This design was run with modified .lib files in place of the original ASAP7 PDK's. Gate delays, capacitances and power were changed (see the excerpt below), so these are not the results of the original ASAP7. The PDK's .lef, .gds and wire RC files are unchanged.

[src/rtl/instr_fetch_pkg.sv]
// Shared widths, reset vector and fetch-state encoding for the instruction fetch unit.
package instr_fetch_pkg;

  localparam int unsigned PC_W    = 16;
  localparam int unsigned INSTR_W = 18;

  localparam logic [PC_W-1:0] RESET_PC = 16'h0000;

  typedef enum logic [1:0] {
    START = 2'd0,
    FETCH = 2'd1,
    HOLD  = 2'd2,
    DRAIN = 2'd3
  } fetch_state_e;

endpackage

[src/rtl/instr_fetch.sv]
// Instruction fetch unit: issues one program-memory read at a time, buffers the
// returned word for decode, and handles redirects, including redirects that land
// while a request is still outstanding (the stale response is drained and dropped).
module instr_fetch
  import instr_fetch_pkg::*;
(
  input  logic               i_clk,
  input  logic               i_rst,
  output logic [PC_W-1:0]    o_imemAddr,
  output logic               o_imemReq,
  input  logic               i_imemAck,
  input  logic [INSTR_W-1:0] i_imemData,
  output logic [INSTR_W-1:0] o_instruction,
  output logic               o_instrValid,
  output logic [PC_W-1:0]    o_instrPc,
  input  logic               i_decodeReady,
  input  logic               i_jumpTaken,
  input  logic [PC_W-1:0]    i_jumpTarget
);

  fetch_state_e       state_q, state_d;
  logic [PC_W-1:0]    pc_q, pc_d;
  logic [PC_W-1:0]    req_addr_q, req_addr_d;
  logic [PC_W-1:0]    instr_pc_q, instr_pc_d;
  logic [INSTR_W-1:0] instr_buf_q, instr_buf_d;
  logic               valid_q, valid_d;
  logic               req_q, req_d;
  logic [PC_W-1:0]    pc_inc;

  // Sequential successor of the address just fetched; wraps naturally at 16 bits.
  always_comb pc_inc = req_addr_q + PC_W'(1);

  // Next-state and register update logic; jumps always win over sequential flow.
  always_comb begin
    state_d     = state_q;
    pc_d        = pc_q;
    req_addr_d  = req_addr_q;
    instr_pc_d  = instr_pc_q;
    instr_buf_d = instr_buf_q;
    valid_d     = valid_q;

    unique case (state_q)
      START: begin
        req_addr_d = pc_q;
        state_d    = FETCH;
      end
      FETCH: begin
        if (i_imemAck) begin
          if (i_jumpTaken) begin
            pc_d       = i_jumpTarget;
            req_addr_d = i_jumpTarget;
          end else begin
            instr_buf_d = i_imemData;
            instr_pc_d  = req_addr_q;
            valid_d     = 1'b1;
            pc_d        = pc_inc;
            state_d     = HOLD;
          end
        end else if (i_jumpTaken) begin
          // Request must stay stable until acked, so remember the target and drain.
          pc_d    = i_jumpTarget;
          state_d = DRAIN;
        end
      end
      DRAIN: begin
        if (i_jumpTaken) begin
          pc_d = i_jumpTarget;
        end
        if (i_imemAck) begin
          req_addr_d = pc_d;
          state_d    = FETCH;
        end
      end
      HOLD: begin
        if (i_jumpTaken) begin
          valid_d    = 1'b0;
          pc_d       = i_jumpTarget;
          req_addr_d = i_jumpTarget;
          state_d    = FETCH;
        end else if (valid_q && i_decodeReady) begin
          valid_d    = 1'b0;
          req_addr_d = pc_q;
          state_d    = FETCH;
        end
      end
      default: state_d = START;
    endcase

    req_d = (state_d == FETCH) || (state_d == DRAIN);
  end

  // State and datapath registers with synchronous reset.
  always_ff @(posedge i_clk) begin
    if (i_rst) begin
      state_q     <= START;
      pc_q        <= RESET_PC;
      req_addr_q  <= RESET_PC;
      instr_pc_q  <= RESET_PC;
      instr_buf_q <= '0;
      valid_q     <= 1'b0;
      req_q       <= 1'b0;
    end else begin
      state_q     <= state_d;
      pc_q        <= pc_d;
      req_addr_q  <= req_addr_d;
      instr_pc_q  <= instr_pc_d;
      instr_buf_q <= instr_buf_d;
      valid_q     <= valid_d;
      req_q       <= req_d;
    end
  end

  assign o_imemAddr    = req_addr_q;
  assign o_imemReq     = req_q;
  assign o_instruction = instr_buf_q;
  assign o_instrValid  = valid_q;
  assign o_instrPc     = instr_pc_q;

endmodule

[config.mk]
export PLATFORM = asap7
export DESIGN_NAME = instr_fetch
export DESIGN_NICKNAME = d
export VERILOG_FILES = /design/src/rtl/instr_fetch_pkg.sv /design/src/rtl/instr_fetch.sv
export SDC_FILE = /design/constraint.sdc
export NUM_CORES = 1
export LEC_CHECK = 0
export ABC_CLOCK_PERIOD_IN_PS = 870
export BUFFER_PORTS_ARGS = -buffer_cell BUFx2_ASAP7_75t_R
export CORE_MARGIN = 1.2
export CORE_UTILIZATION = 60
export CORNER = TC
export CTS_CLUSTER_SIZE = 12
export DETAILED_ROUTE_END_ITERATION = 7
export HOLD_SLACK_MARGIN = 12.0
export PLACE_DENSITY = 0.95
export SYNTH_ARGS = -nofsm -noshare
export SYNTH_HDL_FRONTEND = slang
export SYNTH_SLANG_ARGS = --single-unit
export TC_NLDM_LIB_FILES = /design/modified/asap7sc7p5t_AO_RVT_TT_nldm_211120.lib /design/modified/asap7sc7p5t_INVBUF_RVT_TT_nldm_220122.lib /design/modified/asap7sc7p5t_OA_RVT_TT_nldm_211120.lib /design/modified/asap7sc7p5t_SIMPLE_RVT_TT_nldm_211120.lib /design/modified/asap7sc7p5t_SEQ_RVT_TT_nldm_220123.lib
export TNS_END_PERCENT = 30
[constraint.sdc]
# times in ps, capacitances in fF
create_clock -name i_clk -period 870 [get_ports i_clk]
set_input_delay 43.5 -clock i_clk [delete_from_list [all_inputs] [get_ports i_clk]]
set_output_delay 43.5 -clock i_clk [all_outputs]
set_load 3 [all_outputs]
[asap7_excerpts/config.mk]
# From asap7/config.mk (excerpt)
# The design's config.mk overrides what is set with ?=.
export DONT_USE_CELLS          = *x1p*_ASAP7* *xp*_ASAP7*
export DONT_USE_CELLS          += SDF* ICG*
export IO_PLACER_H             ?= M4
export IO_PLACER_V             ?= M5
export MIN_ROUTING_LAYER       ?= M2
export MIN_CLK_ROUTING_LAYER   ?= M4
export MAX_ROUTING_LAYER       ?= M7
[asap7_excerpts/tech.lef]
# From asap7/lef/asap7_tech_1x_201209.lef (excerpt)
LAYER M2
  TYPE ROUTING ;
  DIRECTION HORIZONTAL ;
  WIDTH 0.018 ;
  PITCH 0.045 0.036 ;
END M2
LAYER M3
  TYPE ROUTING ;
  DIRECTION VERTICAL ;
  PITCH 0.036 ;
  WIDTH 0.018 ;
END M3
LAYER M4
  TYPE ROUTING ;
  DIRECTION HORIZONTAL ;
  PITCH 0.048 ;
  WIDTH 0.024 ;
END M4
LAYER M5
  TYPE ROUTING ;
  DIRECTION VERTICAL ;
  PITCH 0.048 ;
  WIDTH 0.024 ;
END M5
LAYER M6
  TYPE ROUTING ;
  DIRECTION HORIZONTAL ;
  PITCH 0.064 ;
  WIDTH 0.032 ;
END M6
LAYER M7
  TYPE ROUTING ;
  DIRECTION VERTICAL ;
  PITCH 0.064 ;
  WIDTH 0.032 ;
  TYPE ROUTING ;
  DIRECTION VERTICAL ;
END M7
# From asap7/lef/asap7sc7p5t_28_R_1x_220121a.lef (excerpt)
SITE asap7sc7p5t
  CLASS CORE ;
  SIZE 0.054 BY 0.270 ;
END asap7sc7p5t
[asap7_excerpts/setRC.tcl]
# From asap7/setRC.tcl (excerpt)
# kohm/um and fF/um, for estimates until the routed wires are extracted.
set_layer_rc -layer M2 -resistance 4.62311E-02 -capacitance 1.84542E-01
set_layer_rc -layer M3 -resistance 3.63251E-02 -capacitance 1.53955E-01
set_layer_rc -layer M4 -resistance 2.03083E-02 -capacitance 1.89434E-01
set_layer_rc -layer M5 -resistance 1.93005E-02 -capacitance 1.71593E-01
set_layer_rc -layer M6 -resistance 1.18619E-02 -capacitance 1.76146E-01
set_layer_rc -layer M7 -resistance 1.25311E-02 -capacitance 1.47030E-01
set_wire_rc -signal -resistance 3.23151E-02 -capacitance 1.73323E-01
set_wire_rc -clock -resistance 5.13971E-02 -capacitance 1.44549E-01
[asap7_excerpts/modified/cells.lib]
/* modified .lib: these are not the original PDK's values */
/* Excerpt of the modified library that the flow read. Cells: for some kinds of gate, the type with
   the most instances after synthesis of run 1. Some cells of the worst setup path after layout of
   run 1 are included. Delay tables are given for some arcs of that path, cut to the rows and
   columns near its slews and loads. Of an arc's conditions, only those that set its delay on the
   path are kept. Further tables are examples, with their first few index points only. Units and
   nominal conditions, the same in each file, are given once. Everything else is left out. */
/* /design/modified/asap7sc7p5t_AO_RVT_TT_nldm_211120.lib (modified) */
library (asap7sc7p5t_AO_RVT_TT_nldm_211120) {
  delay_model : table_lookup;
  capacitive_load_unit (1,ff);
  leakage_power_unit : "1pW";
  time_unit : "1ps";
  voltage_unit : "1V";
  nom_voltage : 0.7;
  lu_table_template (delay_template_7x7_x1) {
    variable_1 : input_net_transition;
    variable_2 : total_output_net_capacitance;
  }
  cell (AO21x1_ASAP7_75t_R) {
    area : 0.08748;
    leakage_power () {
      value : 103.133;
    }
    pin (Y) {
      direction : output;
      function : "(A1 * A2) + (B)";
    }
    pin (A1) {
      direction : input;
      capacitance : 0.472621;
      rise_capacitance : 0.472621;
      fall_capacitance : 0.465357;
    }
    pin (A2) {
      direction : input;
      capacitance : 0.484517;
      rise_capacitance : 0.484517;
      fall_capacitance : 0.484168;
    }
    pin (B) {
      direction : input;
      capacitance : 0.485126;
      rise_capacitance : 0.479833;
      fall_capacitance : 0.485126;
    }
  }
  cell (AO22x1_ASAP7_75t_R) {
    area : 0.13122;
    pin (Y) {
      direction : output;
      function : "(A1 * A2) + (B1 * B2)";
      timing () {
        related_pin : "B1";
        timing_sense : positive_unate;
        timing_type : combinational;
        when : "(!A1 * A2 * B2)";
        cell_rise (delay_template_7x7_x1) {
          index_1 ("10, 20, 40, 80, 160");
          index_2 ("0.72, 1.44");
          values ( \
            "28.052, 32.7373", \
            "30.929, 35.6104", \
            "35.7512, 40.5426", \
            "42.9467, 47.8708", \
            "52.8343, 58.0722" \
          );
        }
      }
    }
    pin (A1) {
      direction : input;
      capacitance : 0.317293;
      rise_capacitance : 0.317293;
      fall_capacitance : 0.316826;
    }
    pin (A2) {
      direction : input;
      capacitance : 0.34729;
      rise_capacitance : 0.34362;
      fall_capacitance : 0.34729;
    }
    pin (B1) {
      direction : input;
      capacitance : 0.337392;
      rise_capacitance : 0.337392;
      fall_capacitance : 0.332851;
    }
    pin (B2) {
      direction : input;
      capacitance : 0.359926;
      rise_capacitance : 0.359926;
      fall_capacitance : 0.359753;
    }
  }
}
/* /design/modified/asap7sc7p5t_INVBUF_RVT_TT_nldm_220122.lib (modified) */
library (asap7sc7p5t_INVBUF_RVT_TT_nldm_211120) {
  lu_table_template (delay_template_7x7_x1) {
    variable_1 : input_net_transition;
    variable_2 : total_output_net_capacitance;
  }
  power_lut_template (power_template_7x7_x1) {
    variable_1 : input_transition_time;
    variable_2 : total_output_net_capacitance;
  }
  cell (BUFx2_ASAP7_75t_R) {
    area : 0.0729;
    leakage_power () {
      value : 109.141;
    }
    pin (Y) {
      direction : output;
      function : "A";
    }
    pin (A) {
      direction : input;
      capacitance : 0.502222;
      rise_capacitance : 0.502222;
      fall_capacitance : 0.502176;
    }
  }
  cell (BUFx3_ASAP7_75t_R) {
    area : 0.08748;
    pin (Y) {
      direction : output;
      function : "A";
      timing () {
        related_pin : "A";
        timing_sense : positive_unate;
        timing_type : combinational;
        cell_rise (delay_template_7x7_x1) {
          index_1 ("160, 320");
          index_2 ("5.76, 11.52, 23.04");
          values ( \
            "67.1353, 77.9099, 98.7538", \
            "84.4268, 95.5314, 116.233" \
          );
        }
      }
    }
    pin (A) {
      direction : input;
      capacitance : 0.591815;
      rise_capacitance : 0.591815;
      fall_capacitance : 0.591792;
    }
  }
  cell (INVx1_ASAP7_75t_R) {
    area : 0.04374;
    leakage_power () {
      value : 58.321;
    }
    pin (Y) {
      direction : output;
      function : "!A";
      timing () {
        related_pin : "A";
        timing_sense : negative_unate;
        timing_type : combinational;
        cell_rise (delay_template_7x7_x1) {
          index_1 ("40, 80, 160");
          index_2 ("5.76, 11.52");
          values ( \
            "55.1474, 86.2679", \
            "74.961, 107.575", \
            "103.184, 146.418" \
          );
        }
      }
      internal_power () {
        related_pin : "A";
        rise_power (power_template_7x7_x1) {
          index_1 ("5, 10, 20");
          index_2 ("0.72, 1.44");
          values ( \
            "0.145891, 0.149708", \
            "0.139484, 0.143086", \
            "0.137238, 0.139514" \
          );
        }
      }
    }
    pin (A) {
      direction : input;
      capacitance : 0.477345;
      rise_capacitance : 0.477345;
      fall_capacitance : 0.477128;
    }
  }
}
/* /design/modified/asap7sc7p5t_OA_RVT_TT_nldm_211120.lib (modified) */
library (asap7sc7p5t_OA_RVT_TT_nldm_211120) {
  lu_table_template (delay_template_7x7_x1) {
    variable_1 : input_net_transition;
    variable_2 : total_output_net_capacitance;
  }
  power_lut_template (power_template_7x7_x1) {
    variable_1 : input_transition_time;
    variable_2 : total_output_net_capacitance;
  }
  cell (OA211x2_ASAP7_75t_R) {
    area : 0.11664;
    leakage_power () {
      value : 220.24;
    }
    pin (Y) {
      direction : output;
      function : "(A1 * B * C) + (A2 * B * C)";
      timing () {
        related_pin : "A1";
        timing_sense : positive_unate;
        timing_type : combinational;
        cell_rise (delay_template_7x7_x1) {
          index_1 ("5, 10, 20");
          index_2 ("1.44, 2.88");
          values ( \
            "34.3849, 39.8571", \
            "36.2266, 41.7057", \
            "40.272, 45.7313" \
          );
        }
      }
      internal_power () {
        related_pin : "C";
        when : "(!A1 * A2 * B)";
        rise_power (power_template_7x7_x1) {
          index_1 ("5, 10");
          index_2 ("1.44, 2.88, 5.76");
          values ( \
            "0.213468, 0.220479, 0.229438", \
            "0.211232, 0.218402, 0.227976" \
          );
        }
      }
    }
    pin (A1) {
      direction : input;
      capacitance : 0.575949;
      rise_capacitance : 0.570085;
      fall_capacitance : 0.575949;
    }
    pin (A2) {
      direction : input;
      capacitance : 0.609951;
      rise_capacitance : 0.609648;
      fall_capacitance : 0.609951;
    }
    pin (B) {
      direction : input;
      capacitance : 0.464698;
      rise_capacitance : 0.464698;
      fall_capacitance : 0.457308;
    }
    pin (C) {
      direction : input;
      capacitance : 0.477256;
      rise_capacitance : 0.477256;
      fall_capacitance : 0.46711;
    }
  }
}
/* /design/modified/asap7sc7p5t_SIMPLE_RVT_TT_nldm_211120.lib (modified) */
library (asap7sc7p5t_SIMPLE_RVT_TT_nldm_211120) {
  lu_table_template (delay_template_7x7_x1) {
    variable_1 : input_net_transition;
    variable_2 : total_output_net_capacitance;
  }
  cell (AND3x1_ASAP7_75t_R) {
    area : 0.08748;
    leakage_power () {
      value : 120.912;
    }
    pin (Y) {
      direction : output;
      function : "(A * B * C)";
    }
    pin (A) {
      direction : input;
      capacitance : 0.60155;
      rise_capacitance : 0.600884;
      fall_capacitance : 0.60155;
    }
    pin (B) {
      direction : input;
      capacitance : 0.564075;
      rise_capacitance : 0.564075;
      fall_capacitance : 0.551923;
    }
    pin (C) {
      direction : input;
      capacitance : 0.563336;
      rise_capacitance : 0.563336;
      fall_capacitance : 0.550063;
    }
  }
  cell (AND4x1_ASAP7_75t_R) {
    area : 0.10206;
    pin (Y) {
      direction : output;
      function : "(A * B * C * D)";
      timing () {
        related_pin : "D";
        timing_sense : positive_unate;
        timing_type : combinational;
        cell_rise (delay_template_7x7_x1) {
          index_1 ("40, 80, 160");
          index_2 ("11.52, 23.04");
          values ( \
            "100.027, 156.045", \
            "105.579, 161.652", \
            "113.481, 169.949" \
          );
        }
      }
    }
    pin (A) {
      direction : input;
      capacitance : 0.606512;
      rise_capacitance : 0.605332;
      fall_capacitance : 0.606512;
    }
    pin (B) {
      direction : input;
      capacitance : 0.563571;
      rise_capacitance : 0.563571;
      fall_capacitance : 0.551992;
    }
    pin (C) {
      direction : input;
      capacitance : 0.56029;
      rise_capacitance : 0.56029;
      fall_capacitance : 0.546812;
    }
    pin (D) {
      direction : input;
      capacitance : 0.579135;
      rise_capacitance : 0.579135;
      fall_capacitance : 0.565898;
    }
  }
  cell (NAND2x1_ASAP7_75t_R) {
    area : 0.08748;
    leakage_power () {
      value : 79.3749;
    }
    pin (Y) {
      direction : output;
      function : "(!A) + (!B)";
      timing () {
        related_pin : "A";
        timing_sense : negative_unate;
        timing_type : combinational;
        cell_rise (delay_template_7x7_x1) {
          index_1 ("5, 10");
          index_2 ("0.72, 1.44");
          values ( \
            "9.75447, 12.5408", \
            "11.3669, 14.2448" \
          );
        }
      }
    }
    pin (A) {
      direction : input;
      capacitance : 0.881263;
      rise_capacitance : 0.881263;
      fall_capacitance : 0.849034;
    }
    pin (B) {
      direction : input;
      capacitance : 0.881395;
      rise_capacitance : 0.88007;
      fall_capacitance : 0.881395;
    }
  }
  cell (NOR2x1_ASAP7_75t_R) {
    area : 0.08748;
    leakage_power () {
      value : 108.323;
    }
    pin (Y) {
      direction : output;
      function : "(!A * !B)";
      timing () {
        related_pin : "A";
        timing_sense : negative_unate;
        timing_type : combinational;
        cell_rise (delay_template_7x7_x1) {
          index_1 ("5, 10, 20");
          index_2 ("0.72, 1.44");
          values ( \
            "12.3449, 16.0767", \
            "14.3448, 18.1061", \
            "17.5202, 21.7056" \
          );
        }
      }
    }
    pin (A) {
      direction : input;
      capacitance : 1.12152;
      rise_capacitance : 1.07939;
      fall_capacitance : 1.12152;
    }
    pin (B) {
      direction : input;
      capacitance : 1.13924;
      rise_capacitance : 1.13924;
      fall_capacitance : 1.13648;
    }
  }
  cell (OR2x2_ASAP7_75t_R) {
    area : 0.08748;
    leakage_power () {
      value : 147.182;
    }
    pin (Y) {
      direction : output;
      function : "(A) + (B)";
      timing () {
        related_pin : "A";
        timing_sense : positive_unate;
        timing_type : combinational;
        cell_rise (delay_template_7x7_x1) {
          index_1 ("5, 10");
          index_2 ("1.44, 2.88, 5.76");
          values ( \
            "17.7556, 20.9932, 26.7849", \
            "19.4486, 22.7015, 28.4958" \
          );
        }
      }
    }
    pin (A) {
      direction : input;
      capacitance : 0.415508;
      rise_capacitance : 0.406276;
      fall_capacitance : 0.415508;
    }
    pin (B) {
      direction : input;
      capacitance : 0.427026;
      rise_capacitance : 0.427026;
      fall_capacitance : 0.426038;
    }
  }
  cell (XNOR2x2_ASAP7_75t_R) {
    area : 0.16038;
    leakage_power () {
      value : 366.632;
    }
    pin (Y) {
      direction : output;
      function : "(A * B) + (!A * !B)";
      timing () {
        related_pin : "A";
        timing_sense : positive_unate;
        timing_type : combinational;
        when : "B";
        cell_rise (delay_template_7x7_x1) {
          index_1 ("5, 10");
          index_2 ("1.44, 2.88");
          values ( \
            "26.1426, 30.5545", \
            "27.521, 31.9323" \
          );
        }
      }
    }
    pin (A) {
      direction : input;
      capacitance : 0.992108;
      rise_capacitance : 0.987761;
      fall_capacitance : 0.992108;
    }
    pin (B) {
      direction : input;
      capacitance : 0.959155;
      rise_capacitance : 0.959155;
      fall_capacitance : 0.852485;
    }
  }
}
/* /design/modified/asap7sc7p5t_SEQ_RVT_TT_nldm_220123.lib (modified) */
library (asap7sc7p5t_SEQ_RVT_TT_nldm_220123) {
  lu_table_template (delay_template_7x7) {
    variable_1 : input_net_transition;
    variable_2 : total_output_net_capacitance;
  }
  power_lut_template (passive_power_template_7x1) {
    variable_1 : input_transition_time;
  }
  cell (DFFHQNx1_ASAP7_75t_R) {
    area : 0.2916;
    leakage_power () {
      value : 379.066;
    }
    pin (QN) {
      direction : output;
      function : "IQN";
      timing () {
        related_pin : "CLK";
        timing_sense : non_unate;
        timing_type : rising_edge;
        cell_rise (delay_template_7x7) {
          index_1 ("5, 10");
          index_2 ("0.72, 1.44, 2.88");
          values ( \
            "62.3578, 68.8388, 79.3942", \
            "64.653, 71.1413, 81.699" \
          );
        }
      }
    }
    pin (CLK) {
      direction : input;
      capacitance : 0.446252;
      rise_capacitance : 0.445999;
      fall_capacitance : 0.446252;
      internal_power () {
        when : "(!D * !QN)";
        fall_power (passive_power_template_7x1) {
          index_1 ("5, 10");
          values ( \
            "0.745988, 0.741527" \
          );
        }
      }
    }
    pin (D) {
      direction : input;
      capacitance : 0.525293;
      rise_capacitance : 0.525293;
      fall_capacitance : 0.522364;
    }
    ff (IQN,IQNN) {
      clocked_on : "CLK";
      next_state : "!D";
    }
  }
}
The following results are with the modified .lib, not the original.
=== Yosys cells after proc, flatten, opt, wreduce, memory -nomap -nowiden ===
Cells that the tools add are included.

* Output and inout bits: 52
* Bits in latches: 0
* Logic and storage cells: 50
* Bits of input ports: 39
* Register bits: 70
* Memory bits (read-only): 0
* Memories: 0
* Memory bits (writable): 0

* Mux-type cells: 22
* Order comparisons: 0
* Equality and inequality tests: 10
* Add/subtract/negate cells: 1
* Divide/modulo/power cells: 0
* Multipliers: 0
* Bitwise operators: 1
* Shifts and indexed selects: 0
* Reductions and logical operators: 9

{| class="wikitable"
|+ Operators by type and width
! kind !! count
|-
| 2-to-1 mux 16 bit || 8
|-
| one-hot mux 16 bit (4 select lines) || 1
|-
| one-hot mux 16 bit (2 select lines) || 1
|-
| adder 16 x 1 -> 16 bit, second input constant || 1
|-
| 2-to-1 mux 2 bit || 6
|-
| inequality test 2 bit, second input constant || 4
|-
| one-hot mux 2 bit (4 select lines) || 1
|-
| AND reduction 4 bit || 2
|-
| == test 2 bit, second input constant || 3
|-
| == test 2 x 1 -> 1 bit, second input constant || 2
|-
| 2-to-1 mux 1 bit || 4
|-
| nonzero test 2 bit || 2
|-
| inequality test 3 bit, second input constant || 1
|-
| AND reduction 3 bit || 1
|-
| zero test 2 bit || 1
|-
| one-hot mux 1 bit (2 select lines) || 1
|-
| OR reduction 2 bit || 1
|-
| logical AND 1 bit || 1
|-
| logical OR 1 bit || 1
|-
| NOT 1 bit || 1
|}

=== Depth between registers and ports, before layout ===
Gate-level depths: netlist of run 1.

* Word-level depth: 6
* Mapped depth: 9
* Mapped depth without buffers: 5

=== Worst setup path after synthesis of run 1 ===
Ideal clock, no wire load.

* Kind: reg-to-reg
* From: reg req_addr_q[1], in the netlist o_imemAddr[1]
* To: reg pc_q[13]
* Path buffers: 3
* Data required time: 843.0 ps
* Path slack: 514.0 ps
* Stages on the path, launching flop included: 9
* Library setup time: 27.0 ps
* Arrival: 329.0 ps
* Period minus slack after synthesis: 356.0 ps
* Cells stage by stage: DFFHQNx1 BUFx6f OR4x1 BUFx6f OR5x1 BUFx6f OAI22x1 AND4x1 OA21x2

* Cells in the longest elaborated chain, start to end: 4

{| class="wikitable"
|+ RTL lines
! what !! RTL line !! RTL
|-
| start, declared || instr_fetch.sv:23 || <nowiki>logic [PC_W-1:0] req_addr_q, req_addr_d;</nowiki>
|-
| start signal, assigned || instr_fetch.sv:105 || <nowiki>req_addr_q <= req_addr_d;</nowiki>
|-
| adder 16 x 1 -> 16 bit || instr_fetch.sv:31 || <nowiki>always_comb pc_inc = req_addr_q + PC_W'(1);</nowiki>
|-
| 2-to-1 mux 16 bit || instr_fetch.sv:49 || <nowiki>if (i_jumpTaken) begin</nowiki>
|-
| 2-to-1 mux 16 bit || instr_fetch.sv:48 || <nowiki>if (i_imemAck) begin</nowiki>
|-
| one-hot mux 16 bit (2 select lines) || instr_fetch.sv:42 || <nowiki>unique case (state_q)</nowiki>
|-
| end signal, assigned || instr_fetch.sv:104 || <nowiki>pc_q <= pc_d;</nowiki>
|-
| end, declared || instr_fetch.sv:22 || <nowiki>logic [PC_W-1:0] pc_q, pc_d;</nowiki>
|}

No other way between the ends.
A chain may end at the register's enable or synchronous reset.

=== Worst setup path in the final report of run 1 ===
* From: in i_jumpTaken
* To: reg pc_q[0]

* Cells in the longest elaborated chain, start to end: 3
* Elaborated cells between the ends (all ways): 4
* Those cells by class: mux (4)

{| class="wikitable"
|+ RTL lines
! what !! RTL line !! RTL
|-
| start, declared || instr_fetch.sv:17 || <nowiki>input logic i_jumpTaken,</nowiki>
|-
| 2-to-1 mux 16 bit, on equally long branches || - ||
|-
| 2-to-1 mux 16 bit || instr_fetch.sv:48 ||
|-
| one-hot mux 16 bit (2 select lines) (*) || instr_fetch.sv:42 ||
|}

Every way passes the cells marked *; elsewhere a longest branch is shown, timed or not.

=== The excerpt's cells in the synthesized netlist of run 1 ===
{| class="wikitable"
|+ Instances and area
! cell type !! count !! area of all instances (µm²)
|-
| INVx1 || 70 || 3.062
|-
| DFFHQNx1 || 69 || 20.120
|-
| OA211x2 || 59 || 6.882
|-
| NAND2x1 || 35 || 3.062
|-
| OR2x2 || 33 || 2.887
|-
| BUFx2 || 28 || 2.041
|-
| AO21x1 || 27 || 2.362
|-
| AND3x1 || 17 || 1.487
|-
| NOR2x1 || 11 || 0.962
|-
| BUFx3 || 8 || 0.700
|-
| XNOR2x2 || 4 || 0.642
|-
| AO22x1 || 4 || 0.525
|-
| AND4x1 || 4 || 0.408
|-
| types not in the excerpt (19) || 75 || 8.806
|-
| total || 444 || 53.946
|}

=== Worst setup path after layout of run 1, arc by arc ===
Loads are pin plus wire capacitance. Wire resistance can move a delay away from a plain table lookup.

* Kind: input-to-reg
* Input arrival: 43.5 ps

{| class="wikitable"
|+ Arc by arc
! cell type !! pins !! edge in and out !! wire delay to the input (ps) !! input transition (ps) !! fanout !! load (fF) !! cell delay (ps)
|-
| BUFx2 || A to Y || fall to fall || 0.0 || 0.1 || 36 || 30.12 || 84.7
|-
| INVx1 || A to Y || fall to rise || 7.1 || 157.9 || 11 || 8.59 || 123.3
|-
| AND4x1 || D to Y || rise to rise || 0.5 || 156.1 || 19 || 13.36 || 120.4
|-
| BUFx3 || A to Y || rise to rise || 1.9 || 160.2 || 25 || 14.84 || 81.8
|-
| AO22x1 || B1 to Y || rise to rise || 5.6 || 73.1 || 1 || 0.38 || 39.4
|-
| AO22x1 || B1 to Y || rise to rise || 0.0 || 17.6 || 1 || 0.55 || 29.1
|-
| AND2x2 || B to Y || rise to rise || 0.0 || 17.4 || 1 || 0.67 || 26.3
|}

* Arrival: 563.8 ps
* Data required time: 936.3 ps
* Path slack: 372.4 ps

The following results are with the modified .lib, not the original.
==> results of run 1 <==
[cells by family after synthesis]
group | Yosys count
DFF | 69
and+or+nand+nor | 121
AOI/OAI and AO/OA | 135
xor gates and xnor gates | 5
buffers and inverters | 114
[state kept, by name, indices dropped and copies added (netlist names)]
name	cells
o_instruction	18
o_imemAddr	16
o_instrPc	16
pc_q	16
o_imemReq	1
o_instrValid	1
state_q	1
[cell usage after synthesis (all sizes together)]
cell / number / share of area
INV: 72 / 0.059
AO21: 27 / 0.044
OR5: 1 / 0.0022
NAND2: 35 / 0.057
NOR2: 11 / 0.018
AOI211: 1 / 0.0032
XNOR2: 5 / 0.015
AO221: 9 / 0.024
OR3: 6 / 0.010
OA21: 10 / 0.019
OA211: 59 / 0.13
BUF: 42 / 0.066
AND2: 6 / 0.0097
OR4: 8 / 0.015
AOI21: 3 / 0.0065
DFFHQN: 69 / 0.37
OR2: 33 / 0.054
AO31: 1 / 0.0043
OAI22: 2 / 0.0054
AOI221: 1 / 0.0038
AND4: 4 / 0.0076
AND3: 17 / 0.028
AO22: 4 / 0.0097
OAI21: 12 / 0.026
AO32: 6 / 0.013
[report_power, final]
part / internal [µW] / switching, µW
Sequential: 134 / 6.78
Combinational: 39.6 / 29.8
Clock: 15.9 / 34.4
Total: 190 / 71.0
[metal layers]
metal,global-route usage,routed length (µm),part of all wire
M6,0,2,0.0016
M5,0.0383,66,0.053
M2,0.233,411,0.33
M4,0.0285,148,0.12
M7,0,0,0
M3,0.218,607,0.49
[critical path: cells and delay by family]
family / cells / cell delay, ps
and+or+nand+nor: 2 / 147
AOI/OAI and AO/OA: 2 / 69
buffers and inverters: 3 / 290
[final cells by class]
type / count / area, µm²
Timing Repair Buffer: 146 / 10.7
Inverter: 72 / 3.21
Multi-Input combinational cell: 261 / 27.1
Fill cell: 412 / 21.9
Clock buffer: 9 / 0.656
Sequential cell: 69 / 20.1
Tap cell: 68 / 1.98
Clock inverter: 7 / 0.598
[path summary, 6_finish.rpt]
kind,slack [ps],cells past startpoint,end
setup / recovery,372,7,pc_q[0]
hold / removal,16,3,o_imemAddr[5]
hold reg to reg,77,1,o_instrValid
setup reg to reg,394,6,pc_q[0]
[per-stage QoR]
step | total power, µW | utilization | hold WS, ps
4_1_cts | 259 | 0.741 | 12.7
5_1_grt | 267 | 0.746 | 13.0
6_report | 261 | 0.746 | 16.5
3_3_place_gp | 210 | 0.685 | 78.0
2_1_floorplan | 200 | - | 37.9
3_5_place_dp | 211 | 0.685 | 78.8
[repair_timing]
action	in CTS	in global routing
hold endpoints to repair	30	8
hold buffers	48	6
setup buffers	0	0
==> qor.txt, run 1 <==
Most frequent cells in the layout: 153 x BUFx2_ASAP7_75t_R, 70 x INVx1_ASAP7_75t_R, 69 x DFFHQNx1_ASAP7_75t_R
Maximum clock frequency: 2.01 GHz
Cell-by-cell trace of the critical path: BUFx2 -> INVx1 -> AND4x1 -> BUFx3 -> AO22x1 -> AO22x1 -> AND2x2
Area share of fa/ha/maj cells after synthesis: 0
Fraction of layout cells with a size suffix above 1: 0.493
Library cells used by synthesis: 32
Leakage power: 0.0683 µW
Die W: 11.9 µm
Cell Area, Synth: 53.9 µm²
Clock sink total: 69
Synth Net Count: 483
Reg-to-Reg Start: o_imemReq
Crit. Startpoint: i_jumpTaken
Global route overflow: 0
Number of gates given a new drive strength after cts: 0
Maximum number of pins on one net before global-route repair: 66
Overall global routing resource usage: 0.106
Via count of the first global-routing pass: 4171
Launching element type of the critical path: primary input
Drt total wl: 1240 µm
Largest vdd supply drop: 1.45 mV
Pwr per Cell Area: 4050 nW/µm²
Clock tree skew after final layout: 9.06 ps
Antenna Violating Nets Remaining: 0
Area Growth Syn to Fin: 19.2%
Slew at the pin closest to its max-slew limit: 299 ps
Register bit count reported by yosys: 69
Data required time at the worst endpoint: 936 ps
Drt first-iter violations: 192
Source-to-sink clock delay at the later pin of the worst-skew pair: 91 ps
CTS Root Cell: BUFx2_ASAP7_75t_R
Final worst-path setup slack: 372 ps
Leading cell type in the layout, fill and taps excluded: BUFx2_ASAP7_75t_R
Fraction of the mapped netlist area in simple logic gates: 0.200
Per-instance average area after synthesis: 0.122 µm²
Fin area: 64.3 µm²
Outcome: completed
Count of mapped cells out of synthesis: 444
Crit path max fanout: 36
H-tree depth: 3
Placed Area: 59.1 µm²
HPWL Detailed: 816 µm
Number of buffer cells added on primary ports: 90
DRC violations left: 0
Min-delay src: i_jumpTarget[5]
Effective utilization at floorplan: 0.625
Die area: 141 µm²
Minimum clock period after layout: 498 ps
Final hold vios: 0
Post-route setup TNS: 0 ps
Combinational family with the most area after synthesis: compound AO/OA/AOI/OAI gates
Max_cap viols: 0
Cell count after placement: 562
CTS tree: built
TritonCTS buffer count: 9
Worst endpoint data arrival time: 564 ps
Number of buffers between clock root and the deepest sink: 2
Post-synthesis compound-gate area fraction: 0.286
Relative slew slack: 0.0644
Kind of end point of the critical path: flop
Final cell count without fillers: 632
Nets: 598
Antenna cells: 0
Area share of xor/xnor cells in the synthesized design: 0.0151
Die boundary height: 11.9 µm
Clock slew at reported path FFs: 47 ps
Critical path class: in2reg
RD Place Congestion: 0.547
Top-Level Pins: 91
Crit path max-delay cell type: INVx1_ASAP7_75t_R
Longest individual stage delay on the worst path: 123 ps
Via density per instance: 7.14
Number of warnings printed during yosys synthesis: 1
Max Transition Viols Final: 0
Pre-antenna DRT Iters: 4
Std-Cell Rows: 34
Setup slack after placement: 287 ps
Most common cell type on the critical path: AO22x1_ASAP7_75t_R
Average wire per standard cell: 1.96 µm
RSZ-0062 raised after global routing: false
First-pass GRT wire length: 1940 µm
Final cycle utilization of the critical path: 0.572
Total of endpoints with negative setup slack in the final report: 0
Share of the yosys chip area belonging to registers: 0.373
Kind of path behind the tightest hold check: in2reg
DR vias: 4512
Core Area: 86.3 µm²
Note: power is estimated with default switching activity, not from simulation.
==> run 2: changes to the inputs <==
--- a/config.mk
+++ b/config.mk
@@ -5,15 +5,15 @@
 export SDC_FILE = /design/constraint.sdc
 export NUM_CORES = 1
 export LEC_CHECK = 0
-export ABC_CLOCK_PERIOD_IN_PS = 870
+export ABC_CLOCK_PERIOD_IN_PS = 420
 export BUFFER_PORTS_ARGS = -buffer_cell BUFx2_ASAP7_75t_R
 export CORE_MARGIN = 1.2
-export CORE_UTILIZATION = 60
+export CORE_UTILIZATION = 50
 export CORNER = TC
 export CTS_CLUSTER_SIZE = 12
 export DETAILED_ROUTE_END_ITERATION = 7
 export HOLD_SLACK_MARGIN = 12.0
-export PLACE_DENSITY = 0.95
+export PLACE_DENSITY = 0.88
 export SYNTH_ARGS = -nofsm -noshare
 export SYNTH_HDL_FRONTEND = slang
 export SYNTH_SLANG_ARGS = --single-unit
==> constraint.sdc (replaced) <==
# times in ps, capacitances in fF
create_clock -name i_clk -period 420 [get_ports i_clk]
set_input_delay 21 -clock i_clk [delete_from_list [all_inputs] [get_ports i_clk]]
set_output_delay 21 -clock i_clk [all_outputs]
set_load 3 [all_outputs]
The following results are with the modified .lib, not the original.
==> run 2 against run 1 <==
Compared with the run above:
- non-clock buffer count grew 47
- combinational power grew 120%
- core utilization shrank 8.6 points
- sequential power grew 110%
- sequential share of layout area shrank 1.7 points
- die area grew 16%
- sequential cell count is the same
- first-iteration DRC count shrank 14%
- register-to-register slack lost 370 ps
- worst setup slack lost 350 ps
- hold slack gained 0.29 ps
- total power grew 110%
- critical path type is now reg2reg
==> qor.txt, run 2 (synthesis gave the netlist of run 1 again) <==
Critical path class: reg2reg
Core Area: 103 µm²
Drt first-iter violations: 166
Max_cap viols: 0
Pre-antenna DRT Iters: 4
Share of total power in sequential cells: 0.540
CTS Root Cell: BUFx2_ASAP7_75t_R
Clock slew at reported path FFs: 45 ps
Overall global routing resource usage: 0.0948
Top-Level Pins: 91
Fraction of layout cells with a size suffix above 1: 0.530
Leakage power: 0.0714 µW
Worst endpoint data arrival time: 471 ps
Source-to-sink clock delay at the later pin of the worst-skew pair: 90 ps
M3 Routed Length: 649 µm
Area Growth Syn to Fin: 26.0%
Clock share of power: 0.169
Longest individual stage delay on the worst path: 115 ps
Crit path max-delay cell type: DFFHQNx1_ASAP7_75t_R
DR vias: 4796
Data required time at the worst endpoint: 495 ps
CTS tree: built
Global route overflow: 0
Relative slew slack: 0.368
Outcome: completed
WHS Path Cells: 4
Die W: 12.8 µm
Maximum number of pins on one net before global-route repair: 46
Largest vdd supply drop: 3.07 mV
Kind of path behind the tightest hold check: in2reg
NetSw: 142 µW
Leading cell type in the layout, fill and taps excluded: BUFx2_ASAP7_75t_R
Std-Cell Rows: 37
Most frequent cells in the layout: 189 x BUFx2_ASAP7_75t_R, 71 x INVx1_ASAP7_75t_R, 69 x DFFHQNx1_ASAP7_75t_R
Combinational share of power: 0.291
HPWL Detailed: 856 µm
Cell-by-cell trace of the critical path: INVx2 -> OR3x1 -> AO21x1 -> AO221x1 -> NOR2x1 -> BUFx2
Largest register FFs: 18
RSZ-0062 raised after global routing: false
Post-route setup TNS: 0 ps
Final hold slack: 16.8 ps
Final cycle utilization of the critical path: 0.942
Internal power: 394 µW
Crit path max fanout: 9
Drt total wl: 1340 µm
Maximum clock frequency: 2.53 GHz
Die area: 164 µm²
Total of endpoints with negative setup slack in the final report: 0
M4 wirelength from detailed routing: 162 µm
Average wire per standard cell: 1.96 µm
RD Place Congestion: 0.564
Antenna cells: 0
Via density per instance: 7.01
Final hold vios: 0
Clock tree skew after final layout: 8.19 ps
Antenna Violating Nets Remaining: 0
Number of buffer cells added on primary ports: 90
Number of buffers between clock root and the deepest sink: 2
H-tree depth: 3
TritonCTS buffer count: 9
Post-CTS repair timing setup buffer count: 0
Clock sink total: 69
Pwr per Cell Area: 7890 nW/µm²
Max Transition Viols Final: 0
# fillers: 522
Slew at the pin closest to its max-slew limit: 202 ps
Net Sw Frac: 0.265
Effective utilization at floorplan: 0.524
Number of cells on the worst reg-to-reg path: 6
Launching element type of the critical path: flop
Kind of end point of the critical path: flop
DRC violations left: 0
Post-route M2 wirelength: 455 µm
First-pass GRT wire length: 2030 µm
Via count of the first global-routing pass: 4302
Minimum clock period after layout: 396 ps
Die boundary height: 12.8 µm
Nets: 645
-- run 2: changes by cell type in the layout (fill, tap and decap cells not counted), sizes merged --
cell  change
BUF      +47
INV       -1
-- run 2: layout make-up --
class / count / area [µm²] / area share
sequential: 69 / 20.1 / 0.296
clock buffer: 9 / 0.656 / 0.00965
tap: 74 / 2.16 / 0.0317
multi-input combinational: 261 / 27.1 / 0.398
timing repair buffer: 193 / 14.4 / 0.212
clock inverter: 6 / 0.335 / 0.00493
inverter: 72 / 3.21 / 0.0472
-- run 2: path summary, 6_finish.rpt --
check | slack, ps | endpoint | from
setup / recovery | 24 | pc_q[11] | state_q[1]
hold / removal | 17 | o_instruction[16] | i_imemData[16]
setup reg to reg | 24 | pc_q[11] | state_q[1]
hold reg to reg | 91 | pc_q[3] | pc_q[3]
-- run 2: power groups by stage --
stage	clock [µW]	sequential [µW]	combinational (µW)
global route	98.2	291	161
finish	90.7	290	156
detailed placement	0	301	139
global placement	0	301	138
CTS	90.1	289	150
floorplan	0	297	117
-- run 2: worst max-delay path, delay by kind of cell, from the launching register on --
kind	cells	cell delay [ps]
flops	1	115
simple gates	2	74
buf+inv	2	72
compound gates	2	118
-- run 2: metal layers --
metal / part of all wire / vias to the layer above / global-route usage
M4: 0.12 / 75 / 0.0261
M7: 0 / - / 0
M2: 0.34 / 2465 / 0.217
M3: 0.48 / 430 / 0.186
M5: 0.054 / 0 / 0.0331
M6: 0 / 0 / 0
M1: - / 1826 / -
-- run 2: timing repair --
action	CTS	global route
gates resized for setup	0	0
setup endpoints to repair	0	0
hold endpoints to repair	45	24
hold buffers	65	25
-- run 2: per-stage QoR --
step	total power [µW]	std cells	setup slack (ps)	cell area, µm²	utilization
after floorplan	414	444	64.0	53.9	-
after global placement	439	579	64.5	60.4	0.587
after detailed placement	440	579	64.0	60.4	0.587
after CTS	530	659	30.2	66.2	0.642
after global routing	550	684	16.4	68.0	0.660
final	536	684	24.4	68.0	0.660
==> run 3: changes to the inputs <==
==> constraint.sdc (replaced) <==
# times in ps, capacitances in fF
create_clock -name i_clk -period 420 [get_ports i_clk]
set_input_delay 0 -clock i_clk [delete_from_list [all_inputs] [get_ports i_clk]]
set_output_delay 0 -clock i_clk [all_outputs]
set_load 3 [all_outputs]
The following results are with the modified .lib, not the original.
==> run 3 against run 2 <==
Compared with the run above:
- critical path type unchanged
- critical endpoint is now pc_q[13]
- sequential cell count stayed put
- via count is 1.8% higher
- largest cell class unchanged
- core utilization is 1.3 points higher
- sequential share of layout area is 0.59 points lower
- highest routed layer unchanged
==> qor.txt, run 3 (synthesis gave the netlist of run 1 again) <==
Die boundary height: 12.8 µm
Core Area: 103 µm²
Top-Level Pins: 91
Effective utilization at floorplan: 0.524
Worst endpoint data arrival time: 470 ps
Longest individual stage delay on the worst path: 100 ps
Area Growth Syn to Fin: 28.6%
Antenna Violating Nets Remaining: 0
TritonCTS buffer count: 9
Global Route M2 Usage: 0.220
First-pass GRT wire length: 2170 µm
Total of endpoints with negative setup slack in the final report: 0
DRC violations left: 0
Die W: 12.8 µm
Internal power: 397 µW
Data required time at the worst endpoint: 495 ps
Std-Cell Rows: 37
Most heavily used metal layer in global routing: M2
Drt total wl: 1350 µm
Crit path max-delay cell type: DFFHQNx1_ASAP7_75t_R
Share of total power in sequential cells: 0.537
Crit path max fanout: 9
Drt first-iter violations: 148
Nets: 664
CTS tree: built
Largest register FFs: 18
Final hold slack: 18.5 ps
Pre-antenna DRT Iters: 4
Final cell count without fillers: 703
Critical path class: reg2reg
Outcome: completed
Critical path destination: pc_q[13]
Antenna cells: 0
Relative slew slack: 0.368
M3 usage: 0.207
RSZ-0062 raised after global routing: false
Crit. Startpoint: o_imemAddr[3]
RD Place Congestion: 0.564
Kind of end point of the critical path: flop
H-tree depth: 3
Max Transition Viols Final: 0
Global route overflow: 0
Clock slew at reported path FFs: 45 ps
Combinational share of power: 0.296
Number of buffer cells added on primary ports: 90
Number of cells on the worst reg-to-reg path: 6
NetSw: 143 µW
Fraction of layout cells with a size suffix above 1: 0.544
Number of buffers between clock root and the deepest sink: 2
Pwr per Cell Area: 7790 nW/µm²
Reg-to-Reg Start: o_imemAddr[3]
Post-route setup TNS: 0 ps
Leakage power: 0.0732 µW
Cell count after placement: 579
Final hold vios: 0
Maximum number of pins on one net before global-route repair: 46
Critical register-to-register path endpoint: pc_q[13]
Maximum clock frequency: 2.53 GHz
Via count of the first global-routing pass: 4575
Largest vdd supply drop: 3.07 mV
DR vias: 4880
Minimum clock period after layout: 395 ps
Net Sw Frac: 0.264
Final cycle utilization of the critical path: 0.940
Most frequent cells in the layout: 208 x BUFx2_ASAP7_75t_R, 71 x INVx1_ASAP7_75t_R, 69 x DFFHQNx1_ASAP7_75t_R
M4 Resource Use GR: 0.0302
Max_cap viols: 0
Cell-by-cell trace of the critical path: OR4x1 -> OR5x1 -> OAI22x1 -> AND4x1 -> OA21x2 -> BUFx2
Source-to-sink clock delay at the later pin of the worst-skew pair: 90 ps
Clock share of power: 0.168
CTS Root Cell: BUFx2_ASAP7_75t_R
HPWL Detailed: 856 µm
Clock sink total: 69
Launching element type of the critical path: flop
Via density per instance: 6.94
Slew at the pin closest to its max-slew limit: 202 ps
Clock tree skew after final layout: 8.02 ps
Overall global routing resource usage: 0.102
Worst setup slack for register-to-register paths: 25 ps
Leading cell type in the layout, fill and taps excluded: BUFx2_ASAP7_75t_R
Total power of the final layout: 540 µW
Kind of path behind the tightest hold check: in2reg
Die area: 164 µm²
Average wire per standard cell: 1.92 µm
## run 3: changes by cell type in the layout (fill, tap and decap cells not counted)
cell,change
BUFx2_ASAP7_75t_R,+19
## run 3: cell type report
type / count / area, µm²
repair buffers: 212 / 15.8
well taps: 74 / 2.16
clock inverters: 6 / 0.335
multi-input cells: 261 / 27.1
flip-flops and latches: 69 / 20.1
clock buffers: 9 / 0.656
fillers: 515 / 33.7
inverters: 72 / 3.21
## run 3: critical path, delay by kind of cell (launching register included)
family,cells,cell delay [ps]
buffers and inverters,1,26
AOI/OAI and AO/OA,2,62
and+or+nand+nor,3,188
DFF,1,100
## run 3: metrics by stage
stage	setup slack (ps)	util	area, µm²
after floorplan	64.0	-	53.9
after global placement	64.5	0.587	60.4
after detailed placement	64.0	0.587	60.4
after CTS	35.2	0.671	69.2
after global routing	17.6	0.673	69.4
final	25.2	0.673	69.4
## run 3: worst min path at each step
stage,startpoint,cells after the start,to
floorplan,i_rst,1,o_instrValid
detailed placement,i_rst,2,o_instrValid
finish,i_imemData[5],5,o_instruction[5]
global route,i_imemData[3],5,o_instruction[3]
global placement,i_rst,2,o_instrValid
CTS,i_jumpTarget[14],6,pc_q[14]
## run 3: power by group through the flow
stage	sequential (µW)	clock, µW	combinational, µW
2_1_floorplan	297	0	117
3_3_place_gp	301	0	138
3_5_place_dp	301	0	139
4_1_cts	289	90.1	157
5_1_grt	291	97.4	166
6_report	290	90.5	160
## run 3: per-layer routing
layer / wire length, µm / vias up
M1: - / 1864
M2: 441 / 2502
M3: 664 / 438
M4: 178 / 76
M5: 64 / 0
M6: 0 / 0
M7: 0 / -
## run 3: what timing repair did
item,in CTS,in global routing
setup buffers,0,0
hold buffers,106,3
hold endpoints to repair,53,3
resized for setup,0,0
